File: config.mk
export PLATFORM = ihp-sg13g2
export DESIGN_NAME = approx_seq_mul
export DESIGN_NICKNAME = d
export VERILOG_FILES = /design/src/rtl/approx_seq_mul.sv
export SDC_FILE = /design/constraint.sdc
export NUM_CORES = 1
export LEC_CHECK = 0
export BUFFER_PORTS_ARGS = -buffer_cell sg13g2_buf_2
export CAP_MARGIN = 30
export CORE_AREA = 20 20 142 157
export CTS_CLUSTER_DIAMETER = 50
export DETAILED_ROUTE_END_ITERATION = 6
export DIE_AREA = 0 0 162 177
export MAX_ROUTING_LAYER = Metal4
export PLACE_DENSITY = 0.7
export SYNTH_ARGS = -nofsm -noshare
export SYNTH_HDL_FRONTEND = slang
export SYNTH_SLANG_ARGS = --single-unit
File: constraint.sdc
create_clock -name clk -period 4.3 [get_ports clk]
set_input_delay 0.215 -clock clk [delete_from_list [all_inputs] [get_ports clk]]
set_output_delay 0.215 -clock clk [all_outputs]
set_load 0.01 [all_outputs]
File: src/rtl/approx_seq_mul.sv
// Sequential shift-add multiplier producing an exact and a column-truncated product in parallel,
// with error distance and running error statistics (saturating count and maximum).
module approx_seq_mul #(
   parameter int unsigned W     = 4,
   parameter int unsigned TRUNC = 2,
   parameter int unsigned CNT_W = 8
) (
   input  logic             clk,
   input  logic             rst,
   input  logic             start,
   input  logic [W-1:0]     a,
   input  logic [W-1:0]     b,
   input  logic             clr_stats,
   output logic             busy,
   output logic             done,
   output logic [2*W-1:0]   p_exact,
   output logic [2*W-1:0]   p_apx,
   output logic [2*W-1:0]   err_dist,
   output logic [CNT_W-1:0] err_cnt,
   output logic [2*W-1:0]   err_max
);

   localparam int unsigned IW = $clog2(W);
   // Shifting by TRUNC == 2W yields an all-zero mask, so every column is dropped.
   localparam logic [2*W-1:0] APX_MASK = {(2*W){1'b1}} << TRUNC;

   typedef enum logic [1:0] {StIdle, StRun, StDone} state_t;

   state_t         state;
   logic [W-1:0]   a_q, b_q;
   logic [IW-1:0]  iter;
   logic [2*W-1:0] acc_exact, acc_apx;

   logic [2*W-1:0] pp, acc_exact_nxt, acc_apx_nxt, diff;
   logic           last;

   // The final iteration's sum feeds the outputs on the same edge it is accumulated.
   always_comb begin
      pp            = {{W{1'b0}}, a_q} << iter;
      acc_exact_nxt = acc_exact;
      acc_apx_nxt   = acc_apx;
      if (b_q[iter]) begin
         acc_exact_nxt = acc_exact + pp;
         acc_apx_nxt   = acc_apx + (pp & APX_MASK);
      end
      diff = acc_exact_nxt - acc_apx_nxt;
      last = (iter == IW'(W - 1));
   end

   always_ff @(posedge clk or posedge rst) begin
      if (rst) begin
         state     <= StIdle;
         a_q       <= '0;
         b_q       <= '0;
         iter      <= '0;
         acc_exact <= '0;
         acc_apx   <= '0;
         busy      <= 1'b0;
         done      <= 1'b0;
         p_exact   <= '0;
         p_apx     <= '0;
         err_dist  <= '0;
         err_cnt   <= '0;
         err_max   <= '0;
      end else begin
         done <= 1'b0;
         if (clr_stats) begin
            err_cnt <= '0;
            err_max <= '0;
         end
         case (state)
            StIdle, StDone: begin
               if (start) begin
                  a_q       <= a;
                  b_q       <= b;
                  iter      <= '0;
                  acc_exact <= '0;
                  acc_apx   <= '0;
                  busy      <= 1'b1;
                  state     <= StRun;
               end else begin
                  state <= StIdle;
               end
            end
            StRun: begin
               acc_exact <= acc_exact_nxt;
               acc_apx   <= acc_apx_nxt;
               iter      <= iter + 1'b1;
               if (last) begin
                  state    <= StDone;
                  busy     <= 1'b0;
                  done     <= 1'b1;
                  p_exact  <= acc_exact_nxt;
                  p_apx    <= acc_apx_nxt;
                  err_dist <= diff;
                  // A coincident clear wins and this result is not counted.
                  if (!clr_stats) begin
                     if (diff != '0 && err_cnt != '1) err_cnt <= err_cnt + 1'b1;
                     if (diff > err_max) err_max <= diff;
                  end
               end
            end
            default: state <= StIdle;
         endcase
      end
   end

endmodule

File: ihp-sg13g2_excerpts/config.mk
# Excerpt of ihp-sg13g2/config.mk
# A value set with ?= is a default, which the design's own settings replace.
export DONT_USE_CELLS += \
sg13g2_lgcp_1 \
sg13g2_sighold \
sg13g2_slgcp_1 \
sg13g2_dfrbp_2
export CORE_MARGIN ?= 17.5
export PLACE_DENSITY ?= 0.65
export MIN_ROUTING_LAYER    ?= Metal2
export MAX_ROUTING_LAYER    ?= Metal5
File: ihp-sg13g2_excerpts/tech.lef
# Excerpt of ihp-sg13g2/lef/sg13g2_tech.lef
LAYER Metal1
  TYPE ROUTING ;
  DIRECTION HORIZONTAL ;
  PITCH 0.42 ;
  WIDTH 0.16 ;
END Metal1
LAYER Metal2
  TYPE ROUTING ;
  DIRECTION VERTICAL ;
  PITCH 0.48 ;
  WIDTH 0.20 ;
END Metal2
LAYER Metal3
  TYPE ROUTING ;
  DIRECTION HORIZONTAL ;
  PITCH 0.42 ;
  WIDTH 0.20 ;
END Metal3
LAYER Metal4
  TYPE ROUTING ;
  DIRECTION VERTICAL ;
  PITCH 0.48 ;
  WIDTH 0.20 ;
END Metal4
LAYER Metal5
  TYPE ROUTING ;
  DIRECTION HORIZONTAL ;
  PITCH 0.42 ;
  WIDTH 0.20 ;
END Metal5
# Excerpt of ihp-sg13g2/lef/sg13g2_stdcell.lef
SITE CoreSite
  CLASS CORE ;
  SIZE 0.48 BY 3.78 ;
END CoreSite
File: ihp-sg13g2_excerpts/setRC.tcl
# Excerpt of ihp-sg13g2/setRC.tcl
# kohm/um and pF/um, for estimates until the routed wires are extracted.
set_layer_rc -layer Metal2 -resistance 2.53519E-03 -capacitance 1.69121E-04
set_layer_rc -layer Metal3 -resistance 1.54329E-03 -capacitance 1.82832E-04
set_layer_rc -layer Metal4 -resistance 6.31424E-04 -capacitance 1.66454E-04
set_layer_rc -layer Metal5 -resistance 6.84051E-04 -capacitance 8.57431E-05
set_wire_rc -signal -resistance 2.07259E-03 -capacitance 1.73072E-04
set_wire_rc -clock -resistance 2.48603E-03 -capacitance 1.44812E-04
File: ihp-sg13g2_excerpts/cells.lib
/* An excerpt, not the whole library; the values are those that the flow read. Cells: for some kinds
   of gate, the type with the most total area after synthesis of the first run. Some cells of the
   worst setup path after synthesis of the first run are included. Some of that path's arcs have
   their delay table, with only the index points near the path's slews and loads. Of an arc's
   conditions, only those that set its delay on the path are kept. Further tables are examples, with
   their first few index points only. Everything else is left out. */
/* ihp-sg13g2/lib/sg13g2_stdcell_typ_1p20V_25C.lib */
library (sg13g2_stdcell_typ_1p20V_25C) {
  delay_model : table_lookup;
  capacitive_load_unit (1,pf);
  leakage_power_unit : "1pW";
  time_unit : "1ns";
  voltage_unit : "1V";
  input_threshold_pct_fall : 50;
  input_threshold_pct_rise : 50;
  nom_temperature : 25;
  nom_voltage : 1.2;
  output_threshold_pct_fall : 50;
  output_threshold_pct_rise : 50;
  slew_lower_threshold_pct_fall : 20;
  slew_lower_threshold_pct_rise : 20;
  slew_upper_threshold_pct_fall : 80;
  slew_upper_threshold_pct_rise : 80;
  operating_conditions (sg13g2_stdcell_typ_1p20V_25C) {
    process : 1;
    temperature : 25;
    voltage : 1.2;
  }
  lu_table_template (TIMING_DELAY_7x7ds1) {
    variable_1 : input_net_transition;
    variable_2 : total_output_net_capacitance;
  }
  power_lut_template (passive_POWER_7x1ds1) {
    variable_1 : input_transition_time;
  }
  cell (sg13g2_a22oi_1) {
    area : 10.8486;
    pin (Y) {
      direction : "output";
      function : "!((A1*A2)+(B1*B2))";
      timing () {
        related_pin : "A2";
        timing_sense : negative_unate;
        timing_type : combinational;
        when : "(A1 * B1)";
        cell_fall (TIMING_DELAY_7x7ds1) {
          index_1 ("0.174, 0.3294");
          index_2 ("0.001, 0.0234");
          values ( \
            "0.0991092, 0.213344", \
            "0.128457, 0.267354" \
          );
        }
      }
    }
    pin (A1) {
      direction : "input";
      capacitance : 0.00310361;
    }
    pin (A2) {
      direction : "input";
      capacitance : 0.00309569;
    }
    pin (B1) {
      direction : "input";
      capacitance : 0.00303787;
    }
    pin (B2) {
      direction : "input";
      capacitance : 0.00301539;
    }
  }
  cell (sg13g2_and2_1) {
    area : 9.072;
    pin (X) {
      direction : "output";
      function : "(A*B)";
      timing () {
        related_pin : "B";
        timing_sense : positive_unate;
        timing_type : combinational;
        cell_fall (TIMING_DELAY_7x7ds1) {
          index_1 ("0.0186, 0.0966");
          index_2 ("0.001, 0.0234");
          values ( \
            "0.0614448, 0.117965", \
            "0.0973659, 0.155017" \
          );
        }
      }
    }
    pin (A) {
      direction : "input";
      capacitance : 0.00254256;
    }
    pin (B) {
      direction : "input";
      capacitance : 0.00253612;
    }
  }
  cell (sg13g2_buf_4) {
    area : 14.5152;
    pin (X) {
      direction : "output";
      function : "A";
      timing () {
        related_pin : "A";
        timing_sense : positive_unate;
        timing_type : combinational;
        cell_fall (TIMING_DELAY_7x7ds1) {
          index_1 ("0.0186, 0.0966");
          index_2 ("0.001, 0.0936");
          values ( \
            "0.0624446, 0.126646", \
            "0.0998451, 0.165055" \
          );
        }
      }
    }
    pin (A) {
      direction : "input";
      capacitance : 0.00370215;
    }
  }
  cell (sg13g2_dfrbpq_1) {
    area : 48.9888;
    cell_leakage_power : 510.516;
    pin (Q) {
      direction : "output";
      function : "IQ";
    }
    pin (CLK) {
      direction : "input";
      capacitance : 0.00276968;
      internal_power () {
        rise_power (passive_POWER_7x1ds1) {
          index_1 ("0.0186, 0.0966");
          values ( \
            "0.0110468, 0.0106605" \
          );
        }
      }
    }
    pin (D) {
      direction : "input";
      capacitance : 0.00141962;
    }
    pin (RESET_B) {
      direction : "input";
      capacitance : 0.00508666;
    }
    ff (IQ,IQN) {
      clear : "RESET_B'";
      clocked_on : "CLK";
      next_state : "D";
    }
  }
  cell (sg13g2_nor2_1) {
    area : 7.2576;
    cell_leakage_power : 82.9235;
    pin (Y) {
      direction : "output";
      function : "!(A+B)";
    }
    pin (A) {
      direction : "input";
      capacitance : 0.00304068;
    }
    pin (B) {
      direction : "input";
      capacitance : 0.00291906;
    }
  }
  cell (sg13g2_o21ai_1) {
    area : 9.072;
    cell_leakage_power : 126.64;
    pin (Y) {
      direction : "output";
      function : "!((A1+A2)*B1)";
      timing () {
        related_pin : "B1";
        timing_sense : negative_unate;
        timing_type : combinational;
        when : "(!A1 * A2)";
        cell_fall (TIMING_DELAY_7x7ds1) {
          index_1 ("0.174, 0.3294, 0.6408");
          index_2 ("0.001, 0.0234");
          values ( \
            "0.0623565, 0.198658", \
            "0.0764785, 0.250706", \
            "0.0946925, 0.325776" \
          );
        }
      }
    }
    pin (A1) {
      direction : "input";
      capacitance : 0.00337155;
    }
    pin (A2) {
      direction : "input";
      capacitance : 0.0033406;
    }
    pin (B1) {
      direction : "input";
      capacitance : 0.00320963;
    }
  }
  cell (sg13g2_or2_1) {
    area : 9.072;
    pin (X) {
      direction : "output";
      function : "(A+B)";
      timing () {
        related_pin : "B";
        timing_sense : positive_unate;
        timing_type : combinational;
        cell_fall (TIMING_DELAY_7x7ds1) {
          index_1 ("0.0186, 0.0966, 0.174");
          index_2 ("0.001, 0.0234");
          values ( \
            "0.0860163, 0.150795", \
            "0.117977, 0.183621", \
            "0.140645, 0.207804" \
          );
        }
      }
    }
    pin (A) {
      direction : "input";
      capacitance : 0.00246875;
    }
    pin (B) {
      direction : "input";
      capacitance : 0.00229712;
    }
  }
  cell (sg13g2_xnor2_1) {
    area : 14.5152;
    cell_leakage_power : 194.767;
    pin (Y) {
      direction : "output";
      function : "!(A^B)";
    }
    pin (A) {
      direction : "input";
      capacitance : 0.00562179;
    }
    pin (B) {
      direction : "input";
      capacitance : 0.00508831;
    }
  }
}
* Cells and area after synthesis of the first run, for the excerpt's cell types
Cells by type:
- dfrbpq_1 | number 65, total area 3184.3 µm²
- o21ai_1 | number 63, total area 571.5 µm²
- nor2_1 | number 60, total area 435.5 µm²
- xnor2_1 | number 27, total area 391.9 µm²
- and2_1 | number 21, total area 190.5 µm²
- a22oi_1 | number 10, total area 108.5 µm²
- or2_1 | number 10, total area 90.7 µm²
- buf_4 | number 4, total area 58.1 µm²
- other types (26) | number 292, total area 3002.8 µm²
- all cells | number 552, total area 8033.8 µm²

* Cell delays on the worst setup path before layout of the first run
No wires, ideal clock.
Start of the path: path kind reg-to-reg, clock arrival at the launching flip-flop 0.0000 ns
Arcs:
- dfrbpq_1 | pins CLK to Q, edges rise to rise, input transition 0.0000 ns, fanout 1, load capacitance 0.0173 pF, arc delay 0.1948 ns, output arrival 0.1948 ns
- buf_16 | pins A to X, edges rise to rise, input transition 0.0798 ns, fanout 10, load capacitance 0.0512 pF, arc delay 0.0956 ns, output arrival 0.2904 ns
- mux2_1 | pins S to X, edges rise to fall, input transition 0.0293 ns, fanout 6, load capacitance 0.0171 pF, arc delay 0.1906 ns, output arrival 0.4810 ns
- mux2_1 | pins A0 to X, edges fall to fall, input transition 0.0749 ns, fanout 1, load capacitance 0.0026 pF, arc delay 0.1253 ns, output arrival 0.6063 ns
- buf_2 | pins A to X, edges fall to fall, input transition 0.0351 ns, fanout 7, load capacitance 0.0203 pF, arc delay 0.0948 ns, output arrival 0.7011 ns
- and2_1 | pins B to X, edges fall to fall, input transition 0.0441 ns, fanout 3, load capacitance 0.0112 pF, arc delay 0.0991 ns, output arrival 0.8002 ns
- nor4_1 | pins C to Y, edges fall to rise, input transition 0.0468 ns, fanout 2, load capacitance 0.0055 pF, arc delay 0.1597 ns, output arrival 0.9599 ns
- or2_1 | pins A to X, edges rise to rise, input transition 0.1571 ns, fanout 1, load capacitance 0.0023 pF, arc delay 0.1161 ns, output arrival 1.0761 ns
- buf_1 | pins A to X, edges rise to rise, input transition 0.0256 ns, fanout 7, load capacitance 0.0304 pF, arc delay 0.1380 ns, output arrival 1.2140 ns
- mux2_1 | pins S to X, edges rise to fall, input transition 0.1320 ns, fanout 2, load capacitance 0.0054 pF, arc delay 0.1947 ns, output arrival 1.4087 ns
- or2_1 | pins B to X, edges fall to fall, input transition 0.0429 ns, fanout 1, load capacitance 0.0030 pF, arc delay 0.1016 ns, output arrival 1.5103 ns
- a221oi_1 | pins A2 to Y, edges fall to rise, input transition 0.0286 ns, fanout 3, load capacitance 0.0092 pF, arc delay 0.1960 ns, output arrival 1.7063 ns
- o21ai_1 | pins B1 to Y, edges rise to fall, input transition 0.1839 ns, fanout 3, load capacitance 0.0172 pF, arc delay 0.1634 ns, output arrival 1.8696 ns
- a21oi_2 | pins A2 to Y, edges fall to rise, input transition 0.1341 ns, fanout 2, load capacitance 0.0115 pF, arc delay 0.1197 ns, output arrival 1.9893 ns
- xor2_1 | pins A to X, edges rise to rise, input transition 0.0827 ns, fanout 5, load capacitance 0.0177 pF, arc delay 0.2016 ns, output arrival 2.1909 ns
- a22oi_1 | pins A2 to Y, edges rise to fall, input transition 0.1744 ns, fanout 3, load capacitance 0.0086 pF, arc delay 0.1377 ns, output arrival 2.3286 ns
- or2_1 | pins B to X, edges fall to fall, input transition 0.0914 ns, fanout 1, load capacitance 0.0036 pF, arc delay 0.1233 ns, output arrival 2.4520 ns
- buf_4 | pins A to X, edges fall to fall, input transition 0.0309 ns, fanout 5, load capacitance 0.0148 pF, arc delay 0.0779 ns, output arrival 2.5299 ns
- a221oi_1 | pins A2 to Y, edges fall to rise, input transition 0.0268 ns, fanout 1, load capacitance 0.0014 pF, arc delay 0.1255 ns, output arrival 2.6553 ns
At the end point: arrival time 2.6553 ns, data required time 4.1618 ns, slack 1.5065 ns

==> results of run 1 <==
[stage by stage]
| step | power, mW | worst slack, ns | hold WS [ns] | std cells |
|---|---|---|---|---|
| finish | 3.475 | 1.014 | 0.04342 | 632 |
| global route | 3.731 | 0.7696 | 0.01893 | 632 |
| CTS | 3.487 | 1.023 | 0.01033 | 631 |
| detailed placement | 3.002 | 1.049 | 0.2760 | 599 |
| global placement | 2.958 | 1.197 | 0.2708 | 599 |
| floorplan | 2.622 | 1.507 | 0.2830 | 553 |
[worst register-to-register path: stages (launching register included)]
cell      delay [ns]
dfrbpq_1        0.22
buf_1           0.24
mux4_1          0.38
a221oi_1        0.21
nor2_2          0.11
o21ai_1         0.23
and2_1          0.17
a21oi_1         0.10
mux2_1          0.16
xor2_1          0.27
xnor2_1         0.18
nor4_1          0.16
o21ai_1         0.11
o21ai_1         0.33
nor2_1          0.11
xnor2_1         0.12
nor2_1          0.07
[synth_stat cells, types with 11 or more instances]
cell,n
nand3_1,15
nor2b_1,11
nand2_1,46
nor2_1,60
mux2_1,18
xnor2_1,27
and2_1,21
dfrbpq_1,65
a21oi_1,32
buf_1,37
a221oi_1,13
a21o_1,16
o21ai_1,63
inv_1,31
nor3_1,14
[logic make-up (layout without fill, tap and decap cells)]
| group | after synthesis | after routing |
|---|---|---|
| compound gates | 136 | 136 |
| xor+xnor | 37 | 37 |
| buf+inv | 76 | 155 |
| flops | 65 | 65 |
| mux | 22 | 22 |
| other cells | 1 | 2 |
| simple gates | 215 | 215 |
[area by class of cell]
cell class,instances,area (um^2)
Clock buffer,17,391.9
Clock inverter,15,81.65
Fill cell,909,7181
Inverter,31,168.7
Multi-Input combinational cell,410,4275
Sequential cell,65,3184
Tie cell,2,14.52
Timing Repair Buffer,92,769.3
[layer usage]
layer	global-route usage [%]	routed length [um]	up-vias
Metal1	-	-	2092
Metal2	19.48	8285	1853
Metal3	10.93	6495	99
Metal4	0.04786	562	0
Metal5	-	0	-
[report_power, final]
part | internal [mW] | switching (mW)
Combinational | 0.708 | 1.04
Sequential | 1.14 | 0.114
Clock | 0.291 | 0.186
[cell usage in the layout, fill, tap and decap left out, types with 5 or more instances in the layout]
master	instances
nor2b_1	11
or2_1	10
and3_1	5
dfrbpq_1	65
nand3_1	15
xnor2_1	27
a21o_1	16
o21ai_1	63
buf_1	40
buf_2	51
nor4_1	5
inv_1	46
a221oi_1	13
a21oi_1	32
nand4_1	10
and2_1	21
nor3_1	14
buf_8	16
nand2_1	46
mux2_1	18
nand2b_1	6
a22oi_1	10
nor2_1	60
xor2_1	10
[worst max path at each step]
stage	from	end	slack [ns]	cells after the start
after floorplan	iter[0]$_DFFE_PP0P_	err_max[1]$_DFF_PP0_	1.51	18
after global placement	iter[0]$_DFFE_PP0P_	err_cnt[2]$_DFF_PP0_	1.20	16
after detailed placement	iter[0]$_DFFE_PP0P_	err_cnt[6]$_DFF_PP0_	1.05	16
after CTS	iter[0]$_DFFE_PP0P_	err_cnt[6]$_DFF_PP0_	1.02	16
after global routing	iter[0]$_DFFE_PP0P_	err_cnt[6]$_DFF_PP0_	0.77	16
final	iter[0]$_DFFE_PP0P_	err_cnt[6]$_DFF_PP0_	1.01	16
[what timing repair did]
| item | 4_1_cts | 5_1_grt |
|---|---|---|
| setup endpoints to repair | 0 | 0 |
| hold buffers | 0 | 1 |
| endpoints found under the hold margin | 0 | 1 |
[state kept, by name, summed over array words and instances (netlist names)]
signal,flops
iter,2
p_apx,6
acc_exact,8
acc_apx,6
err_cnt,8
state,2
p_exact,8
err_dist,7
err_max,8
b_q,4
a_q,4
done,1
busy,1
==> flow_metrics.py, run 1 <==
metrics = {
    "outcome": {
        "status": "finished, violations left",
        "failed_checks": "max-fanout violations",
    },
    "worst_setup_path": {
        "worst-path-max-fanout": 8,
        "crit_chain": "buf_1 > mux4_1 > a221oi_1 > nor2_2 > o21ai_1 > and2_1 > a21oi_1 > mux2_1 > xor2_1 > xnor2_1 > nor4_1 > o21ai_1 > o21ai_1 > nor2_1 > xnor2_1 > nor2_1",
        "worst_path_max_delay_cell": "mux4_1",
        "cp_common_cell": "o21ai_1",
        "start_kind": "flip-flop",
        "critPathBufInv": 1,
        "arrival_ns": 3.49,
        "r2r_cells": 16,
        "critPathMaxStageDelay_ns": 0.37,
        "required_ns": 4.50,
        "endpoint_kind": "flip-flop",
        "ff2ff_setup_slack_ns": 1.01,
        "path_class": "flip-flop to flip-flop",
        "timing.rr.start": "iter[0]$_DFFE_PP0P_",
        "reg2reg_to": "err_cnt[6]$_DFF_PP0_",
        "cp_top_family": "compound AO/OA/AOI/OAI gates",
    },
    "placed_design": {
        "dpl-instance-area_um2": 8395,
        "portBuffers": 51,
        "place.gp.congestion": 0.6020,
        "dp_hpwl_mm": 12.16,
    },
    "sta": {
        "fmax_mhz": 304.4,
        "setup_tns_ns": 0,
        "rsz0062_at_grt": "no",
        "drv_fanout": 1,
        "period_share_pct": 76.41,
        "skew_ns": 0.002993,
        "slew_violations": 0,
        "setup_viol": 0,
        "period_minus_slack_ns": 3.286,
        "relSlewSlack_pct": 78.34,
        "worst_pin_slew_ns": 0.5430,
        "hold_viol_final": 0,
    },
    "global_route": {
        "grt_max_degree": 17,
        "globalRouteTotalUtil_pct": 10.23,
        "grt_pass1_vias": 3935,
        "antenna_found_initial": 0,
        "grt_pass1_wl_mm": 24.56,
        "gr-total-overflow": 0,
    },
    "drt": {
        "vias": 4044,
        "via_per_inst": 6.399,
        "antenna_left": 0,
        "drtIter0Drc": 188,
        "wire_per_inst_um": 24.28,
        "firstDrtPassIters": 4,
        "wl_mm": 15.34,
        "drcViolationCount": 0,
    },
    "layout": {
        "fin_util_pct": 55.30,
        "final_nets": 631,
        "syn2layout_area_growth_pct": 10.59,
        "n_antenna_cell": 0,
        "layout-drive-gt1-share_pct": 11.71,
        "design_area_um2": 8885,
    },
    "synth": {
        "synth_top_area_share_pct": 39.64,
        "synth_area_um2": 8034,
        "synth_comb_area_leader": "simple AND/OR/NAND/NOR gates",
        "synth_mux_area_share_pct": 5.962,
        "yosys-top-cells-area": "dfrbpq_1 40%, o21ai_1 7.1%, nor2_1 5.4%",
        "ys_types": 34,
        "yosys.area_share.simple_pct": 23.24,
        "ys_ff_latch": 65,
        "synth_seq_area_share_pct": 39.64,
        "synth-xor-area-share_pct": 6.685,
        "synth_top_area_cell": "dfrbpq_1",
        "synth_compound_area_share_pct": 17.32,
        "syn_inst": 552,
        "yosys_warnings": 1,
        "avgSynthCellArea_um2": 14.55,
        "synth_ff_type": "dfrbpq_1",
    },
    "clock_network": {
        "insertion_delay_ns": 0.33,
        "clock-sinks": 65,
        "cts_setup_buffers": 0,
        "clk_path_buf_depth": 2,
        "cts_tree": "done",
        "htree_levels": 4,
        "cts.clk_slew.worst_paths_ns": 0.03,
        "cts-resized-gates": 0,
        "cts_root_buffer": "buf_4",
        "numCtsBuffers": 17,
    },
    "die": {
        "row_count": 35,
        "core_um2": 16070,
        "start_util_pct": 50.01,
        "die_y_um": 177,
        "die_area_um2": 28670,
        "n_tap_cell": 0,
        "die_x_um": 162,
        "boundaryPins": 54,
    },
    "hold_path": {
        "hold_class": "primary input to flip-flop",
        "min_path_cells": 3,
        "min_to": "b_q[3]$_DFFE_PP0P_",
        "worstHoldStart": "b[3]",
    },
    "run": {
        "drv_cap": 0,
    },
    "power": {
        "powerDensity_nw_per_um2": 391.1,
        "ir_drop_uv": 6571,
        "p_leak_nw": 493.6,
    },
}
Note: power is estimated with default switching activity, not from simulation.
==> run 2, diff against run 1 <==
--- a/config.mk
+++ b/config.mk
@@ -12,7 +12,7 @@
 export DETAILED_ROUTE_END_ITERATION = 6
 export DIE_AREA = 0 0 162 177
 export MAX_ROUTING_LAYER = Metal4
-export PLACE_DENSITY = 0.7
+export PLACE_DENSITY = 0.73
 export SYNTH_ARGS = -nofsm -noshare
 export SYNTH_HDL_FRONTEND = slang
 export SYNTH_SLANG_ARGS = --single-unit
==> constraint.sdc (replaced) <==
create_clock -name clk -period 3.02 [get_ports clk]
set_input_delay 0.151 -clock clk [delete_from_list [all_inputs] [get_ports clk]]
set_output_delay 0.151 -clock clk [all_outputs]
set_load 0.01 [all_outputs]
==> flow_metrics.py, run 2 (same netlist as run 1, synthesis figures left out) <==
metrics = {
    "clock_network": {
        "cts.clk_slew.worst_paths_ns": 0.03,
        "cts_tree": "done",
        "numCtsBuffers": 17,
        "cts_root_buffer": "buf_4",
        "insertion_delay_ns": 0.33,
        "htree_levels": 4,
        "clk_path_buf_depth": 2,
        "clock-sinks": 65,
    },
    "die": {
        "core_um2": 16070,
        "start_util_pct": 50.01,
        "die_x_um": 162,
        "boundaryPins": 54,
        "die_area_um2": 28670,
        "n_tap_cell": 0,
        "die_y_um": 177,
        "row_count": 35,
    },
    "placed_design": {
        "dp_hpwl_mm": 12.52,
        "place_ws_ns": 0.06205,
        "place.gp.congestion": 0.6044,
        "portBuffers": 51,
    },
    "hold_path": {
        "hold_class": "primary input to flip-flop",
    },
    "worst_setup_path": {
        "arrival_ns": 3.03,
        "start_kind": "flip-flop",
        "worst-path-max-fanout": 8,
        "required_ns": 3.20,
        "endpoint_kind": "flip-flop",
        "path_class": "flip-flop to flip-flop",
    },
    "sta": {
        "relSlewSlack_pct": 85.84,
        "slew_violations": 0,
        "setup_slack_ns": 0.1794,
        "drv_fanout": 1,
        "fmax_mhz": 352.0,
        "period_minus_slack_ns": 2.841,
        "worst_pin_slew_ns": 0.3551,
        "period_share_pct": 94.06,
        "hold_ws_ns": 0.02321,
        "setup_viol": 0,
        "hold_viol_final": 0,
        "setup_tns_ns": 0,
        "skew_ns": 0.007397,
    },
    "layout": {
        "final_common_cell": "dfrbpq_1",
        "final_nets": 668,
        "syn2layout_area_growth_pct": 15.51,
        "final_cell_mix": "64 x dfrbpq_1, 63 x o21ai_1, 63 x buf_1, 60 x nor2_1, 56 x buf_2",
        "fin_util_pct": 57.76,
        "num-fill-cells": 866,
        "n_antenna_cell": 0,
        "layout-drive-gt1-share_pct": 12.86,
    },
    "drt": {
        "antenna_left": 0,
        "dr_wl_metal3_mm": 6.464,
        "drt-metal2-wl_mm": 8.835,
        "vias": 4206,
        "drcViolationCount": 0,
        "drtIter0Drc": 231,
        "wl_metal4_um": 569,
        "firstDrtPassIters": 5,
        "via_per_inst": 6.287,
        "wire_per_inst_um": 23.72,
        "top_layer_used": "Metal4",
        "wl_mm": 15.87,
    },
    "global_route": {
        "grt_pass1_vias": 4048,
        "grt_max_degree": 17,
        "antenna_found_initial": 0,
        "grt_pass1_wl_mm": 25.21,
        "gr-total-overflow": 0,
        "globalRouteTotalUtil_pct": 10.50,
    },
    "outcome": {
        "failed_checks": "max-fanout violations",
        "status": "finished, violations left",
    },
    "run": {
        "drv_cap": 0,
    },
}
==> run 2: changes by cell type in the layout (fill, tap and decap cells not counted), moves of 2 or more <==
cell	delta
buf_1	+23
buf_8	+2
dlygate4sd3_1	+7
buf_2	+5
==> run 2: timing repair <==
| item | in CTS | in global routing |
|---|---|---|
| hold buffers | 7 | 1 |
| setup buffers | 0 | 16 |
| resized for setup | 0 | 9 |
| hold endpoints to repair | 7 | 1 |
| endpoints found under the setup margin | 0 | 15 |
==> run 2: area by class of cell <==
type / count / area, um^2 / share of cell area [%]
multi-input cells: 410 / 4295 / 46.28
flip-flops and latches: 65 / 3186 / 34.33
repair buffers: 129 / 1143 / 12.32
clock buffers: 17 / 391.9 / 4.223
inverters: 31 / 168.7 / 1.818
clock inverters: 15 / 81.65 / 0.8798
tie cells: 2 / 14.52 / 0.1564
==> run 2: stage by stage <==
stage          std cells  instance area [um^2]
2_1_floorplan        553                  8041
3_3_place_gp         613                  8499
3_5_place_dp         613                  8499
4_1_cts              652                  9087
5_1_grt              669                  9281
6_report             669                  9281
==> run 2: worst paths after layout <==
| path | from | endpoint | slack, ns | cells past startpoint |
|---|---|---|---|---|
| min in group asynchronous | rst | p_exact[2]$_DFFE_PP0P_ | 0.27 | 3 |
| max in group asynchronous | rst | err_max[4]$_DFF_PP0_ | 2.22 | 5 |
| worst min-delay path | a[1] | a_q[1]$_DFFE_PP0P_ | 0.02 | 2 |
| worst max-delay path | iter[1]$_DFFE_PP0P_ | err_max[6]$_DFF_PP0_ | 0.18 | 17 |
| worst min register to register | p_apx[3]$_DFFE_PP0P_ | p_apx[3]$_DFFE_PP0P_ | 0.28 | 2 |
| worst max register to register | iter[1]$_DFFE_PP0P_ | err_max[6]$_DFF_PP0_ | 0.18 | 17 |
==> run 2: critical path: stages, from the launching register on <==
cell and delay, ns:
dfrbpq_1 0.26, buf_2 0.15, nor2b_1 0.05, a22oi_1 0.11, buf_2 0.14, o21ai_1 0.07
o21ai_1 0.23, and2_1 0.18, a21oi_1 0.11, mux2_1 0.16, xor2_1 0.20, buf_1 0.14
xor2_1 0.15, xnor2_1 0.16, o21ai_1 0.11, and2_1 0.13, or2_1 0.18, a221oi_1 0.16
==> run 2: layer usage <==
metal | up-vias | global-route usage (%)
Metal5 | - | -
Metal4 | 0 | 0
Metal3 | 111 | 11.40
Metal2 | 1933 | 19.83
Metal1 | 2162 | -
Power of run 2 is left out: the tool's default activity adds up to more than one toggle a clock period on the data nets, which glitch-free logic cannot reach.
==> run 3, diff against run 2 <==
--- a/config.mk
+++ b/config.mk
@@ -13,6 +13,8 @@
 export DIE_AREA = 0 0 162 177
 export MAX_ROUTING_LAYER = Metal4
 export PLACE_DENSITY = 0.73
+export REMOVE_ABC_BUFFERS = 1
 export SYNTH_ARGS = -nofsm -noshare
 export SYNTH_HDL_FRONTEND = slang
 export SYNTH_SLANG_ARGS = --single-unit
+export TNS_END_PERCENT = 5
==> flow_metrics.py, run 3 (same netlist as run 1, synthesis figures left out) <==
metrics = {
    "sta": {
        "setup_viol": 0,
        "relSlewSlack_pct": 87.90,
        "setup_slack_ns": 0.09082,
        "worst_pin_slew_ns": 0.3035,
        "period_share_pct": 96.99,
        "period_minus_slack_ns": 2.929,
        "fmax_mhz": 341.4,
        "slew_violations": 0,
        "drv_fanout": 1,
        "skew_ns": 0.01271,
        "hold_viol_final": 0,
    },
    "placed_design": {
        "dp_hpwl_mm": 12.32,
        "dpl-instance-area_um2": 8513,
        "place_ws_ns": -0.01822,
        "place.gp.congestion": 0.6123,
        "portBuffers": 51,
    },
    "die": {
        "boundaryPins": 54,
        "n_tap_cell": 0,
        "die_y_um": 177,
        "row_count": 35,
        "die_x_um": 162,
        "start_util_pct": 50.01,
        "core_um2": 16070,
        "die_area_um2": 28670,
    },
    "clock_network": {
        "cts_root_buffer": "buf_4",
        "insertion_delay_ns": 0.34,
        "clock-sinks": 65,
        "cts_tree": "done",
        "numCtsBuffers": 17,
        "clk_path_buf_depth": 2,
        "cts.clk_slew.worst_paths_ns": 0.03,
        "htree_levels": 4,
    },
    "layout": {
        "final_cell_mix": "79 x buf_1, 63 x o21ai_1, 61 x dfrbpq_1, 60 x nor2_1, 59 x buf_2",
        "syn2layout_area_growth_pct": 17.25,
        "final_common_cell": "buf_1",
        "n_antenna_cell": 0,
        "final_nets": 687,
        "seqCellArea_um2": 3192,
        "layout-drive-gt1-share_pct": 13.66,
        "multiInputGateArea_um2": 4296,
        "design_area_um2": 9420,
        "num-fill-cells": 893,
    },
    "drt": {
        "top_layer_used": "Metal4",
        "wl_metal4_um": 691,
        "drt-metal2-wl_mm": 8.742,
        "via_per_inst": 6.241,
        "dr_wl_metal3_mm": 6.803,
        "firstDrtPassIters": 4,
        "wl_mm": 16.24,
        "vias": 4294,
        "antenna_left": 0,
        "drcViolationCount": 0,
        "wire_per_inst_um": 23.60,
        "drtIter0Drc": 256,
    },
    "worst_setup_path": {
        "endpoint_kind": "flip-flop",
        "critPathBufInv": 5,
        "worst-path-max-fanout": 7,
        "crit_chain": "buf_2 > nor2b_1 > o21ai_1 > buf_2 > a21o_1 > and3_1 > a221oi_1 > a221oi_1 > buf_1 > nand2b_1 > nand4_1 > o21ai_1 > a21oi_2 > xor2_1 > buf_2 > nor3_2 > buf_1 > nor2_1 > a221oi_1",
        "cp_top_family": "compound AO/OA/AOI/OAI gates",
        "worst_path_max_delay_cell": "a221oi_1",
        "start_kind": "flip-flop",
        "path_class": "flip-flop to flip-flop",
        "required_ns": 3.22,
        "critPathMaxStageDelay_ns": 0.30,
        "arrival_ns": 3.13,
    },
    "outcome": {
        "failed_checks": "max-fanout violations",
        "status": "finished, violations left",
    },
    "hold_path": {
        "hold_class": "primary input to flip-flop",
    },
    "global_route": {
        "grt_pass1_wl_mm": 25.11,
        "grt_max_degree": 17,
        "globalRouteTotalUtil_pct": 10.41,
        "grt_pass1_vias": 4115,
        "antenna_found_initial": 0,
        "gr-total-overflow": 0,
    },
    "run": {
        "drv_cap": 0,
    },
}
run 3: cell count changes in the layout (fill, tap and decap cells not counted), moves of 2 or more:
cell,previous run,this run
buf_1,63,79
buf_2,56,59
dfrbpq_1,64,61
dfrbpq_2,1,4
a21oi_1,31,29
a21oi_2,3,5
buf_4,1,3
run 3: timing repair:
item,in CTS,in global routing
gates resized for setup,0,11
setup buffers,3,31
hold buffers,6,1
pin swaps,1,16
endpoints found under the setup margin,2,15
hold endpoints to repair,6,1
run 3: cell type report:
type / instances / area share (%)
repair buffers: 148 / 13.54
flip-flops and latches: 65 / 33.88
inverters: 31 / 1.791
multi-input cells: 410 / 45.61
clock buffers: 17 / 4.160
clock inverters: 15 / 0.8667
tie cells: 2 / 0.1541
run 3: worst register-to-register path: cells and delay by family (launching register included):
family / cells / stage delay [ns]
AO/OA/AOI/OAI: 7 / 1.14
XOR/XNOR: 1 / 0.16
buffers and inverters: 5 / 0.65
flip-flops: 1 / 0.21
AND/OR/NAND/NOR: 6 / 0.65
run 3: through the flow:
| step | instances | hold WS (ns) | setup TNS [ns] | utilization [%] |
|---|---|---|---|---|
| 6_report | 688 | 0.01595 | 0 | 58.63 |
| 5_1_grt | 688 | 0.005554 | -0.2012 | 58.63 |
| 4_1_cts | 656 | 0.003460 | 0 | 56.69 |
| 3_5_place_dp | 615 | 0.2764 | -0.05822 | 52.99 |
| 3_3_place_gp | 615 | 0.2723 | 0 | 52.99 |
| 2_1_floorplan | 508 | 0.2038 | 0 | - |
run 3: layer usage:
metal / GRT usage, % / vias to the layer above
Metal1: - / 2205
Metal2: 19.18 / 1951
Metal3: 11.52 / 138
Metal4: 0.1755 / 0
Metal5: - / -
run 3: final timing paths:
check	end	slack [ns]	start	cells after the start
worst min-delay path	a_q[3]$_DFFE_PP0P_	0.02	a[3]	2
worst max-delay path	err_max[1]$_DFF_PP0_	0.09	iter[0]$_DFFE_PP0P_	19
max in group asynchronous	acc_exact[6]$_DFFE_PP0P_	2.05	rst	5
min in group asynchronous	err_max[0]$_DFF_PP0_	0.18	rst	2
worst min register to register	p_apx[2]$_DFFE_PP0P_	0.28	p_apx[2]$_DFFE_PP0P_	2
worst max register to register	err_max[1]$_DFF_PP0_	0.09	iter[0]$_DFFE_PP0P_	19
Power of run 3 is left out for the same reason.
